<file path="src/rtl/mem_access_unit_if.sv">
// Request/response handshake and data-side memory port of the load/store unit.
// master is the requester/memory side; slave is the unit itself.
interface mem_access_unit_if #(
   parameter int N = 32,
   parameter int M = 10
);
   logic         req_valid;
   logic         req_ready;
   logic         req_we;
   logic [1:0]   req_size;
   logic         req_signed;
   logic [M+1:0] req_addr;
   logic [N-1:0] req_wdata;

   logic         resp_valid;
   logic         resp_ready;
   logic [N-1:0] resp_data;
   logic         resp_err;

   logic [M+1:0] mem_address;
   logic [N-1:0] mem_mask;
   logic         mem_wf;
   logic [N-1:0] mem_w;
   logic [N-1:0] mem_v;

   modport master (
      output req_valid, req_we, req_size, req_signed, req_addr, req_wdata,
      output resp_ready, mem_v,
      input  req_ready, resp_valid, resp_data, resp_err,
      input  mem_address, mem_mask, mem_wf, mem_w
   );

   modport slave (
      input  req_valid, req_we, req_size, req_signed, req_addr, req_wdata,
      input  resp_ready, mem_v,
      output req_ready, resp_valid, resp_data, resp_err,
      output mem_address, mem_mask, mem_wf, mem_w
   );
endinterface

</file>
<file path="src/rtl/mem_access_unit.sv">
// Single-outstanding load/store initiator for a big-endian memory with a
// one-cycle synchronous read; all outputs come straight from flops.
module mem_access_unit #(
   parameter int N = 32,
   parameter int M = 10
) (
   input logic             clk,
   input logic             rst,
   mem_access_unit_if.slave bus
);

   typedef enum logic [1:0] {IDLE, ACCESS, LOAD_WAIT, RESP} state_t;

   state_t       state_q, state_d;
   logic         we_q, we_d;
   logic [1:0]   size_q, size_d;
   logic         signed_q, signed_d;
   logic         req_ready_q, req_ready_d;
   logic         resp_valid_q, resp_valid_d;
   logic [N-1:0] resp_data_q, resp_data_d;
   logic         resp_err_q, resp_err_d;
   logic [M+1:0] mem_address_q, mem_address_d;
   logic [N-1:0] mem_mask_q, mem_mask_d;
   logic         mem_wf_q, mem_wf_d;
   logic [N-1:0] mem_w_q, mem_w_d;

   // The byte at the access address lives in the top lane of the word.
   function automatic logic [N-1:0] place_wdata(input logic [1:0] size,
                                                input logic [N-1:0] wdata);
      case (size)
         2'b00:   return {wdata[7:0], {(N-8){1'b0}}};
         2'b01:   return {wdata[15:0], {(N-16){1'b0}}};
         default: return wdata;
      endcase
   endfunction

   function automatic logic [N-1:0] lane_mask(input logic [1:0] size);
      case (size)
         2'b00:   return {{8{1'b1}}, {(N-8){1'b0}}};
         2'b01:   return {{16{1'b1}}, {(N-16){1'b0}}};
         default: return {N{1'b1}};
      endcase
   endfunction

   function automatic logic [N-1:0] extract_load(input logic [1:0] size,
                                                 input logic sgn,
                                                 input logic [N-1:0] v);
      logic signed [7:0]  b;
      logic signed [15:0] h;
      b = v[N-1 -: 8];
      h = v[N-1 -: 16];
      case (size)
         2'b00:   return {{(N-8){sgn & b[7]}}, b};
         2'b01:   return {{(N-16){sgn & h[15]}}, h};
         default: return v;
      endcase
   endfunction

   always_comb begin
      state_d       = state_q;
      we_d          = we_q;
      size_d        = size_q;
      signed_d      = signed_q;
      resp_data_d   = resp_data_q;
      resp_err_d    = resp_err_q;
      mem_address_d = mem_address_q;
      mem_w_d       = mem_w_q;
      mem_mask_d    = '0;
      mem_wf_d      = 1'b0;

      case (state_q)
         IDLE: begin
            if (bus.req_valid) begin
               we_d     = bus.req_we;
               size_d   = bus.req_size;
               signed_d = bus.req_signed;
               if (bus.req_size == 2'b11) begin
                  state_d     = RESP;
                  resp_data_d = '0;
                  resp_err_d  = 1'b1;
               end else begin
                  // Mask/strobe are only ever non-zero for the single ACCESS cycle.
                  state_d       = ACCESS;
                  mem_address_d = bus.req_addr;
                  mem_w_d       = place_wdata(bus.req_size, bus.req_wdata);
                  mem_mask_d    = lane_mask(bus.req_size);
                  mem_wf_d      = bus.req_we;
               end
            end
         end
         ACCESS: begin
            if (we_q) begin
               state_d     = RESP;
               resp_data_d = '0;
               resp_err_d  = 1'b0;
            end else begin
               state_d = LOAD_WAIT;
            end
         end
         LOAD_WAIT: begin
            state_d     = RESP;
            resp_data_d = extract_load(size_q, signed_q, bus.mem_v);
            resp_err_d  = 1'b0;
         end
         RESP: begin
            if (bus.resp_ready) state_d = IDLE;
         end
         default: state_d = IDLE;
      endcase

      req_ready_d  = (state_d == IDLE);
      resp_valid_d = (state_d == RESP);
   end

   always_ff @(posedge clk) begin
      if (rst) begin
         state_q       <= IDLE;
         we_q          <= 1'b0;
         size_q        <= 2'b00;
         signed_q      <= 1'b0;
         req_ready_q   <= 1'b1;
         resp_valid_q  <= 1'b0;
         resp_data_q   <= '0;
         resp_err_q    <= 1'b0;
         mem_address_q <= '0;
         mem_mask_q    <= '0;
         mem_wf_q      <= 1'b0;
         mem_w_q       <= '0;
      end else begin
         state_q       <= state_d;
         we_q          <= we_d;
         size_q        <= size_d;
         signed_q      <= signed_d;
         req_ready_q   <= req_ready_d;
         resp_valid_q  <= resp_valid_d;
         resp_data_q   <= resp_data_d;
         resp_err_q    <= resp_err_d;
         mem_address_q <= mem_address_d;
         mem_mask_q    <= mem_mask_d;
         mem_wf_q      <= mem_wf_d;
         mem_w_q       <= mem_w_d;
      end
   end

   assign bus.req_ready   = req_ready_q;
   assign bus.resp_valid  = resp_valid_q;
   assign bus.resp_data   = resp_data_q;
   assign bus.resp_err    = resp_err_q;
   assign bus.mem_address = mem_address_q;
   assign bus.mem_mask    = mem_mask_q;
   assign bus.mem_wf      = mem_wf_q;
   assign bus.mem_w       = mem_w_q;

endmodule
</file>
<file path="src/flat_wrapper.sv">
// flat-port wrapper written by rule: the top's interface ports become plain ports
module mem_access_unit_flat 
#(
   parameter int N = 32,
   parameter int M = 10
)
  (clk, rst, bus_req_valid, bus_req_we, bus_req_size, bus_req_signed, bus_req_addr, bus_req_wdata, bus_resp_ready, bus_mem_v, bus_req_ready, bus_resp_valid, bus_resp_data, bus_resp_err, bus_mem_address, bus_mem_mask, bus_mem_wf, bus_mem_w);
  mem_access_unit_if #(.N(N), .M(M)) bus_i ();
  input logic clk;
  input logic rst;
  input wire logic [$bits(bus_i.req_valid)-1:0] bus_req_valid;
  input wire logic [$bits(bus_i.req_we)-1:0] bus_req_we;
  input wire logic [$bits(bus_i.req_size)-1:0] bus_req_size;
  input wire logic [$bits(bus_i.req_signed)-1:0] bus_req_signed;
  input wire logic [$bits(bus_i.req_addr)-1:0] bus_req_addr;
  input wire logic [$bits(bus_i.req_wdata)-1:0] bus_req_wdata;
  input wire logic [$bits(bus_i.resp_ready)-1:0] bus_resp_ready;
  input wire logic [$bits(bus_i.mem_v)-1:0] bus_mem_v;
  output wire logic [$bits(bus_i.req_ready)-1:0] bus_req_ready;
  output wire logic [$bits(bus_i.resp_valid)-1:0] bus_resp_valid;
  output wire logic [$bits(bus_i.resp_data)-1:0] bus_resp_data;
  output wire logic [$bits(bus_i.resp_err)-1:0] bus_resp_err;
  output wire logic [$bits(bus_i.mem_address)-1:0] bus_mem_address;
  output wire logic [$bits(bus_i.mem_mask)-1:0] bus_mem_mask;
  output wire logic [$bits(bus_i.mem_wf)-1:0] bus_mem_wf;
  output wire logic [$bits(bus_i.mem_w)-1:0] bus_mem_w;
  assign bus_i.req_valid = bus_req_valid;
  assign bus_i.req_we = bus_req_we;
  assign bus_i.req_size = bus_req_size;
  assign bus_i.req_signed = bus_req_signed;
  assign bus_i.req_addr = bus_req_addr;
  assign bus_i.req_wdata = bus_req_wdata;
  assign bus_i.resp_ready = bus_resp_ready;
  assign bus_i.mem_v = bus_mem_v;
  assign bus_req_ready = bus_i.req_ready;
  assign bus_resp_valid = bus_i.resp_valid;
  assign bus_resp_data = bus_i.resp_data;
  assign bus_resp_err = bus_i.resp_err;
  assign bus_mem_address = bus_i.mem_address;
  assign bus_mem_mask = bus_i.mem_mask;
  assign bus_mem_wf = bus_i.mem_wf;
  assign bus_mem_w = bus_i.mem_w;
  mem_access_unit #(.N(N), .M(M)) u_core (.clk(clk), .rst(rst), .bus(bus_i));
endmodule
</file>
<file path="config.mk">
export PLATFORM = ihp-sg13g2
export DESIGN_NAME = mem_access_unit_flat
export DESIGN_NICKNAME = d
export VERILOG_FILES = /design/src/rtl/mem_access_unit_if.sv /design/src/rtl/mem_access_unit.sv /design/src/flat_wrapper.sv
export SDC_FILE = /design/constraint.sdc
export NUM_CORES = 1
export LEC_CHECK = 0
export ABC_AREA = 1
export BUFFER_PORTS_ARGS = -buffer_cell sg13g2_buf_4
export CORE_ASPECT_RATIO = 1.75
export CORE_UTILIZATION = 24
export CTS_CLUSTER_SIZE = 8
export DETAILED_ROUTE_END_ITERATION = 8
export GPL_TIMING_DRIVEN = 0
export PLACE_DENSITY = 0.5
export RECOVER_POWER = 100
export SKIP_LAST_GASP = 1
export SLEW_MARGIN = 20
export SYNTH_ARGS = -nofsm -noshare
export SYNTH_HDL_FRONTEND = slang
export SYNTH_SLANG_ARGS = --single-unit
export TNS_END_PERCENT = 100
</file>
<file path="constraint.sdc">
create_clock -name clk -period 2.9 [get_ports clk]
set_input_delay 0.58 -clock clk [delete_from_list [all_inputs] [get_ports clk]]
set_output_delay 0.58 -clock clk [all_outputs]
set_load 0.02 [all_outputs]
</file>
==> results of run 1 <==
-- cell families after synthesis --
group / synth area share
and+or+nand+nor: 0.243
buffers and inverters: 0.104
DFF: 0.508
AOI/OAI and AO/OA: 0.144
other: 0.000846
-- cells in the mapped netlist --
master / instances
and2_1: 1
nor2_2: 14
nor3_1: 19
nand3_1: 34
a22oi_1: 8
tiehi: 1
buf_8: 5
o21ai_1: 31
a21oi_1: 80
buf_1: 46
dfrbpq_1: 89
nor2_1: 57
inv_1: 39
buf_4: 8
a21oi_2: 10
inv_4: 1
buf_2: 10
nand2_2: 5
inv_2: 1
nand2_1: 108
nor2b_1: 21
-- cell type report --
cell class              count  area share
clock inverters             7     0.00313
inverters                  41      0.0185
repair buffers            235       0.189
clock buffers              17      0.0616
plain buffers              69      0.0467
multi-input cells         388       0.269
tie cells                  89      0.0531
flip-flops and latches     89       0.359
-- per-layer routing --
layer,share of wire,track usage
Metal5,0.00011,0
Metal3,0.40,0.103
Metal2,0.59,0.198
Metal4,0.013,0.000522
-- per-stage QoR --
stage	area [µm²]	hold slack [ns]	util	power (W)
after floorplan	9220	0.290	-	0.00206
after global placement	12000	0.296	0.344	0.00231
after detailed placement	12300	0.297	0.352	0.00234
after CTS	13100	0.305	0.375	0.00361
after global routing	12200	0.318	0.347	0.00363
final	12200	0.300	0.347	0.00349
-- placed cells by master (no fill, tap or decap), types with 8 or more instances in the layout --
cell type,instances
buf_1,210
nand2_1,109
dfrbpq_1,89
tiehi,89
a21oi_1,88
buf_4,82
nor2_1,59
inv_1,47
nand3_1,34
o21ai_1,31
nor2b_1,21
nor3_1,19
buf_16,16
nor2_2,12
a22oi_1,8
-- critical path: cells and delay by family --
kind | cells | cell delay [ns]
AO/OA/AOI/OAI | 1 | 0.13
AND/OR/NAND/NOR | 4 | 0.61
buffers and inverters | 6 | 0.99
-- final timing paths --
kind,endpoint,start
max,u_core.bus.resp_data[27],bus_req_size[1]
min,u_core.bus.mem_w[8],u_core.bus.mem_w[8]
max reg2reg,u_core.bus.resp_data[27],u_core.state_q[0]
min reg2reg,u_core.bus.mem_w[8],u_core.bus.mem_w[8]
-- where the power goes --
group | switching (W) | internal (W)
Clock | 0.000406 | 0.000833
Combinational | 0.000285 | 0.000173
Sequential | 0.0000268 | 0.00176
Total | 0.000718 | 0.00277
-- flip-flops by register name (all words and copies together), names as in the netlist --
signal and count:
u_core.bus.resp_valid 1, u_core.bus.mem_w 32, u_core.signed_q 1, u_core.bus.mem_address 12, u_core.size_q 2, u_core.bus.resp_err 1, u_core.state_q 2, u_core.bus.resp_data 32
u_core.bus.mem_mask 3, u_core.bus.mem_wf 1, u_core.bus.req_ready 1, u_core.we_q 1
==> impl_metrics.tcl, run 1 <==
set metrics [dict create \
    reg2reg_depth 10 \
    grt_use_total 0.0732 \
    die_height_um 285 \
    synth_top_area_cell "dfrbpq_1" \
    irDropWorstVdd_mv 3.50 \
    vias 4781 \
    post_drt_wl_per_cell_um 29.2 \
    core_um2 35000 \
    synth_seq_cells 89 \
    clk_path_buf_depth 2 \
    critPathRequiredTime_ns 3.08 \
    maxSlewViolCount 0 \
    start_util 0.245 \
    max_freq_mhz 469 \
    path_clk_slew_ns 0.03 \
    port_buffers 194 \
    arrival_ns 2.31 \
    clk_latency_ns 0.30 \
    ant_nets 0 \
    cts_resized 0 \
    hpwlAfterDp_mm 23.1 \
    ios 196 \
    hold_buffers 0 \
    grt_max_degree 17 \
    period_needed_ns 2.13 \
    synth_top_area_share 0.508 \
    worstMarginPinSlew_ns 0.467 \
    num-fill-cells 2442 \
    cts_sinks 89 \
    drv_fanout 1 \
    holdPathStages 2 \
    grt_antenna_before_repair 0 \
    hp-class "flop to flop" \
    cp_max_fo 8 \
    grt_pass1_wl_mm 39.1 \
    ys_types 21 \
    h-tree-depth 4 \
    critPathKind "input pin to flop" \
    cpMaxStageDelayCell "nor2_1" \
    fin_nets 1014 \
    synthTopCellsByArea "dfrbpq_1, nand2_1, a21oi_1" \
    cts_setup_buffers 0 \
    grt_overflow 0 \
    tns_ns 0 \
    fin_crit_sh 0.735 \
    tritoncts "done" \
    dpl.cell_count 911 \
    crit_path_end_kind "flop" \
    worstSetupStartpointType "input pin" \
    setup_viol 0 \
    n_tap_cell 0 \
    wl_metal4_um 341 \
    multi_input_area_um2 3270 \
    drt-total-wl_mm 27.3 \
    cts_made_buffers 17 \
    seq_area_frac_synth 0.508 \
    hold_viol_final 0 \
    num_rows 65 \
    violations "max-fanout violations" \
    power_density_nw_per_um2 287 \
    fin_ws_ns 0.768 \
    rsz0062_at_grt "no" \
    gp_congestion 0.555 \
    avgSynthCellArea_um2 14.6 \
    drt_iter0_markers 210 \
    viasPerCell 5.11 \
    pre_cts_slack_ns 0.759 \
    route.metal3.wl_mm 10.8 \
    cts-root-buf "buf_8" \
    crit_path_frequent_cell "buf_1" \
    slowest_delay_ns 0.40 \
    antenna_cells 0 \
    final_cells 935 \
    dieArea_um2 50700 \
    max-cap-violations 0 \
    leakagePower_nw 1470 \
    yosysWarnings 1 \
    cp_cell_sequence "buf_1, buf_1, nand2_1, nor2_1, dlygate4sd2_1, buf_1, nor2_1, buf_8, buf_1, a21oi_1, nor2_2" \
    synth_area_um2 8580 \
    area_growth_pct 41.7 \
    clock_skew_ns 0.00366 \
    drive_gt1_frac 0.136 \
    grt_pass1_vias 5048 \
    rrSetupSlack_ns 1.06 \
    maxSlewHeadroom 0.814 \
    metal2Wirelength_mm 16.1 \
    syn_inst 588 \
    drc 0 \
    run_status "finished, violations left" \
    dr.pass1.iters 4 \
    die_w_um 178 \
    seq_area_um2 4360 \
]
No activity file was read; power rests on OpenSTA's default activity.
==> run 2: changes to the inputs <==
- PLACE_DENSITY: 0.5 -> 0.52
- clock period: 2.9 -> 1.72 ns (I/O delays scaled with it)
==> run 2 against run 1 <==
Against the previous run:
- non-clock buffer count is 4 higher
- largest power group unchanged
- first-iteration DRC count is 14% lower
- final cell count is 0.43% higher
- critical path depth is 1 higher
- clock power is 69% higher
- the flow still finishes with violations (max-fanout violations)
- combinational power is 71% higher
- final area is 0.49% higher
- critical path type unchanged
- worst setup slack worse by 0.56 ns
- total power is 69% higher
- critical endpoint is now u_core.bus.mem_w[14]
==> impl_metrics.tcl, run 2 (synthesis gave the netlist of run 1 again) <==
set metrics [dict create \
    run_status "finished, violations left" \
    violations "max-fanout violations" \
    tritoncts "done" \
    cts_sinks 89 \
    rsz0062_at_grt "no" \
    dr.pass1.iters 4 \
    critPathKind "input pin to flop" \
    path_buf_inv 8 \
    ios 196 \
    hp-class "input pin to flop" \
    dpl.cell_count 911 \
    gp_congestion 0.553 \
    clock_skew_ns 0.00630 \
    n_tap_cell 0 \
    hold_viol_final 0 \
    start_util 0.245 \
    drt-total-wl_mm 27.4 \
    num-fill-cells 2429 \
    hold_buffers 0 \
    h-tree-depth 4 \
    maxSlewViolCount 0 \
    max-cap-violations 0 \
    cp_max_fo 8 \
    cts_made_buffers 17 \
    path_clk_slew_ns 0.03 \
    power_density_nw_per_um2 482 \
    grt_antenna_before_repair 0 \
    max_freq_mhz 660 \
    metal2Wirelength_mm 15.7 \
    core_um2 35000 \
    drive_gt1_frac 0.137 \
    arrival_ns 1.68 \
    dieArea_um2 50700 \
    post_drt_wl_per_cell_um 29.1 \
    drc 0 \
    crit_path_frequent_cell "buf_1" \
    irDropWorstVdd_mv 7.54 \
    ant_nets 0 \
    rrSetupSlack_ns 0.23 \
    drv_fanout 1 \
    clk_path_buf_depth 2 \
    viasPerCell 5.15 \
    hpwlAfterDp_mm 23.0 \
    fin_nets 1018 \
    clk_latency_ns 0.30 \
    grt_max_degree 17 \
    wl_metal4_um 808 \
    cts-root-buf "buf_8" \
    cpMaxStageDelayCell "buf_1" \
    drt_iter0_markers 180 \
    crit_path_end_kind "flop" \
    die_w_um 178 \
    final_common_cell "buf_1" \
    period_needed_ns 1.51 \
    critical_path.top_delay_family "buffers and inverters" \
    num_rows 65 \
    grt_use_total 0.0729 \
    final_cells 939 \
    maxSlewHeadroom 0.889 \
    worstMarginPinSlew_ns 0.278 \
    critPathRequiredTime_ns 1.89 \
    die_height_um 285 \
    area_growth_pct 42.4 \
    cp_cell_sequence "buf_8, buf_1, nand2_1, inv_1, nor2_2, buf_8, inv_1, buf_1, buf_1, buf_1, nand2_1, a21oi_1" \
    vias 4833 \
    route.metal3.wl_mm 10.9 \
    final_cell_mix "buf_1, nand2_1, dfrbpq_1, tiehi, a21oi_1" \
    setup_viol 0 \
    antenna_cells 0 \
    worstSetupStartpointType "input pin" \
    leakagePower_nw 1460 \
    port_buffers 194 \
    grt_pass1_wl_mm 39.1 \
    slowest_delay_ns 0.19 \
    grt_pass1_vias 5056 \
    grt_overflow 0 \
    tns_ns 0 \
    fin_crit_sh 0.881 \
]
-- run 2: changes by cell type in the layout (fill, tap and decap cells not counted), sizes merged --
cell	before	now
buf	318	324
dlygate4sd2	3	1
-- run 2: where the power goes --
part           switching, W  internal, W  total, W
clock              0.000687      0.00140   0.00209
combinational      0.000483     0.000302  0.000785
sequential        0.0000443      0.00297   0.00301
-- run 2: layer usage --
metal | global-route usage | part of all wire | up-vias
Metal1 | - | - | 2567
Metal4 | 0.00200 | 0.030 | 0
Metal5 | 0 | 0 | -
Metal3 | 0.100 | 0.40 | 78
Metal2 | 0.199 | 0.57 | 2188
-- run 2: worst paths after layout --
check / cells past startpoint / startpoint / end
max: 12 / bus_req_size[1] / u_core.bus.mem_w[14]
min: 3 / bus_req_addr[5] / u_core.bus.mem_address[5]
max reg2reg: 9 / u_core.state_q[1] / u_core.bus.mem_w[20]
min reg2reg: 2 / u_core.bus.resp_err / u_core.bus.resp_err
-- run 2: metrics by stage --
step	setup slack [ns]	util	total power (W)	area (µm²)	hold WS [ns]
floorplan	0.663	-	0.00347	9220	0.290
global placement	0.444	0.344	0.00390	12000	0.296
detailed placement	-0.208	0.352	0.00394	12300	0.295
CTS	0.0992	0.375	0.00608	13100	0.165
global route	0.0541	0.349	0.00613	12200	0.176
finish	0.205	0.349	0.00589	12200	0.206
-- run 2: what timing repair did --
item                                    in CTS  in global routing
setup buffers                                0                  4
resized for setup                            0                  1
endpoints found under the setup margin       0                  7
hold endpoints to repair                     0                  0
-- run 2: cell type report --
type,count,area (µm²),share of cell area
Tie cell,89,646,0.0529
Clock inverter,7,38.1,0.00312
Sequential cell,89,4360,0.357
Inverter,41,223,0.0183
Buffer,69,595,0.0487
Clock buffer,17,749,0.0613
Timing Repair Buffer,239,2330,0.191
Multi-Input combinational cell,388,3270,0.268
-- run 2: tightest hold or removal path, cell delays in order --
cell and delay, ns:
buf_4 0.06, inv_1 0.03, a21oi_1 0.05
==> run 3: changes to the inputs <==
- BUFFER_PORTS_ARGS: -buffer_cell sg13g2_buf_4 -> -buffer_cell sg13g2_buf_2
==> run 3 against run 2 <==
Against the previous run:
- the run still ends with max-fanout violations unresolved
- clock skew fell by 0.0041 ns
- critical path depth fell by 3
- sequential share of layout area rose by 1.5 points
==> impl_metrics.tcl, run 3 (synthesis gave the netlist of run 1 again) <==
set metrics [dict create \
    run_status "finished, violations left" \
    violations "max-fanout violations" \
    utilization 0.335 \
    holdWs_ns 0.207 \
    antenna_cells 0 \
    power_frac_seq 0.515 \
    vias 4764 \
    max_freq_mhz 658 \
    cts_setup_buffers 0 \
    clk_path_buf_depth 2 \
    switchingPower_w 0.00122 \
    drc 0 \
    p_int_w 0.00463 \
    drv_fanout 1 \
    cts_sinks 89 \
    path_clk_slew_ns 0.03 \
    irDropWorstVdd_mv 6.64 \
    viasPerCell 5.10 \
    grt_max_degree 17 \
    tritoncts "done" \
    leakagePower_nw 1480 \
    num_rows 65 \
    clk_latency_ns 0.30 \
    period_needed_ns 1.52 \
    grt_pass1_vias 4980 \
    grt_overflow 0 \
    cp_max_fo 8 \
    critPathKind "flop to flop" \
    hpwlAfterDp_mm 22.8 \
    placed_area_um2 11300 \
    die_w_um 178 \
    post_drt_wl_per_cell_um 28.8 \
    power_density_nw_per_um2 499 \
    fin_nets 1014 \
    h-tree-depth 4 \
    gp_congestion 0.558 \
    area_growth_pct 36.8 \
    crit_path_end_kind "flop" \
    final_cell_mix "buf_1, nand2_1, dfrbpq_1, tiehi, a21oi_1" \
    cts-root-buf "buf_8" \
    swShare 0.209 \
    worstSetupStartpointType "flop" \
    arrival_ns 1.69 \
    core_um2 35000 \
    critPathRequiredTime_ns 1.89 \
    hold_viol_final 0 \
    grt_pass1_wl_mm 38.6 \
    num-fill-cells 2477 \
    setup_viol 0 \
    worstMarginPinSlew_ns 0.255 \
    rsz0062_at_grt "no" \
    grt_use_total 0.0719 \
    drt-total-wl_mm 26.9 \
    grt_antenna_before_repair 0 \
    max-cap-violations 0 \
    comb_power_share 0.125 \
    final_cell_area_um2 11700 \
    dpl.cell_count 911 \
    final_cells 935 \
    fin_crit_sh 0.884 \
    drt_iter0_markers 194 \
    ios 196 \
    maxSlewHeadroom 0.898 \
    dr.pass1.iters 4 \
    die_height_um 285 \
    final_common_cell "buf_1" \
    port_buffers 194 \
    power_w 0.00585 \
    dieArea_um2 50700 \
    cts_made_buffers 17 \
    pwr-share-clk 0.360 \
    n_tap_cell 0 \
    start_util 0.245 \
    maxSlewViolCount 0 \
    clock_skew_ns 0.00221 \
    drive_gt1_frac 0.137 \
    ant_nets 0 \
    hp-class "input pin to flop" \
]
-- run 3: repair_timing --
action	4_1_cts	5_1_grt
endpoints found under the setup margin	0	3
endpoints found under the hold margin	0	0
resized for setup	0	1
hold buffers	0	0
-- run 3: per-stage QoR --
step	setup WS [ns]	setup TNS [ns]
global placement	0.417	0
detailed placement	-0.00130	-0.00130
finish	0.199	0
floorplan	0.663	0
CTS	0.105	0
global route	0.0153	0
-- run 3: final timing paths --
check,start,endpoint,slack (ns),depth (start not counted)
max,u_core.state_q[1],u_core.bus.mem_w[27],0.20,9
min,bus_req_addr[3],u_core.bus.mem_address[3],0.21,3
max reg2reg,u_core.state_q[1],u_core.bus.mem_w[27],0.20,9
min reg2reg,u_core.bus.resp_err,u_core.bus.resp_err,0.30,2
-- run 3: final cells by class --
cell class,instances,area [µm²],share of cell area
inverter,41,229,0.0195
buffer,69,593,0.0505
clock inverter,7,38.1,0.00325
clock buffer,17,749,0.0638
tie,89,646,0.0550
multi-input combinational,388,3270,0.279
timing repair buffer,235,1850,0.158
sequential,89,4360,0.371
-- run 3: power by group through the flow --
stage	logic [W]	clock network (W)	registers [W]
CTS	0.000796	0.00219	0.00302
global route	0.000823	0.00227	0.00302
detailed placement	0.000793	0	0.00304
floorplan	0.000369	0	0.00310
global placement	0.000748	0	0.00304
finish	0.000732	0.00211	0.00301
-- run 3: worst max-delay path, cell delays in order (launching register included) --
cell and delay (ns):
dfrbpq_1 0.22, nor2_2 0.08, nand2_1 0.20, nor2_2 0.11, buf_8 0.10, buf_2 0.15, buf_4 0.15, buf_1 0.20
o21ai_1 0.09, a21oi_1 0.08
-- run 3: layer usage --
metal | track usage | routed length (µm) | vias to the layer above
Metal1 | - | - | 2557
Metal3 | 0.100 | 10700 | 101
Metal2 | 0.192 | 14900 | 2106
Metal4 | 0.00470 | 1290 | 0
Metal5 | 0 | 0 | -
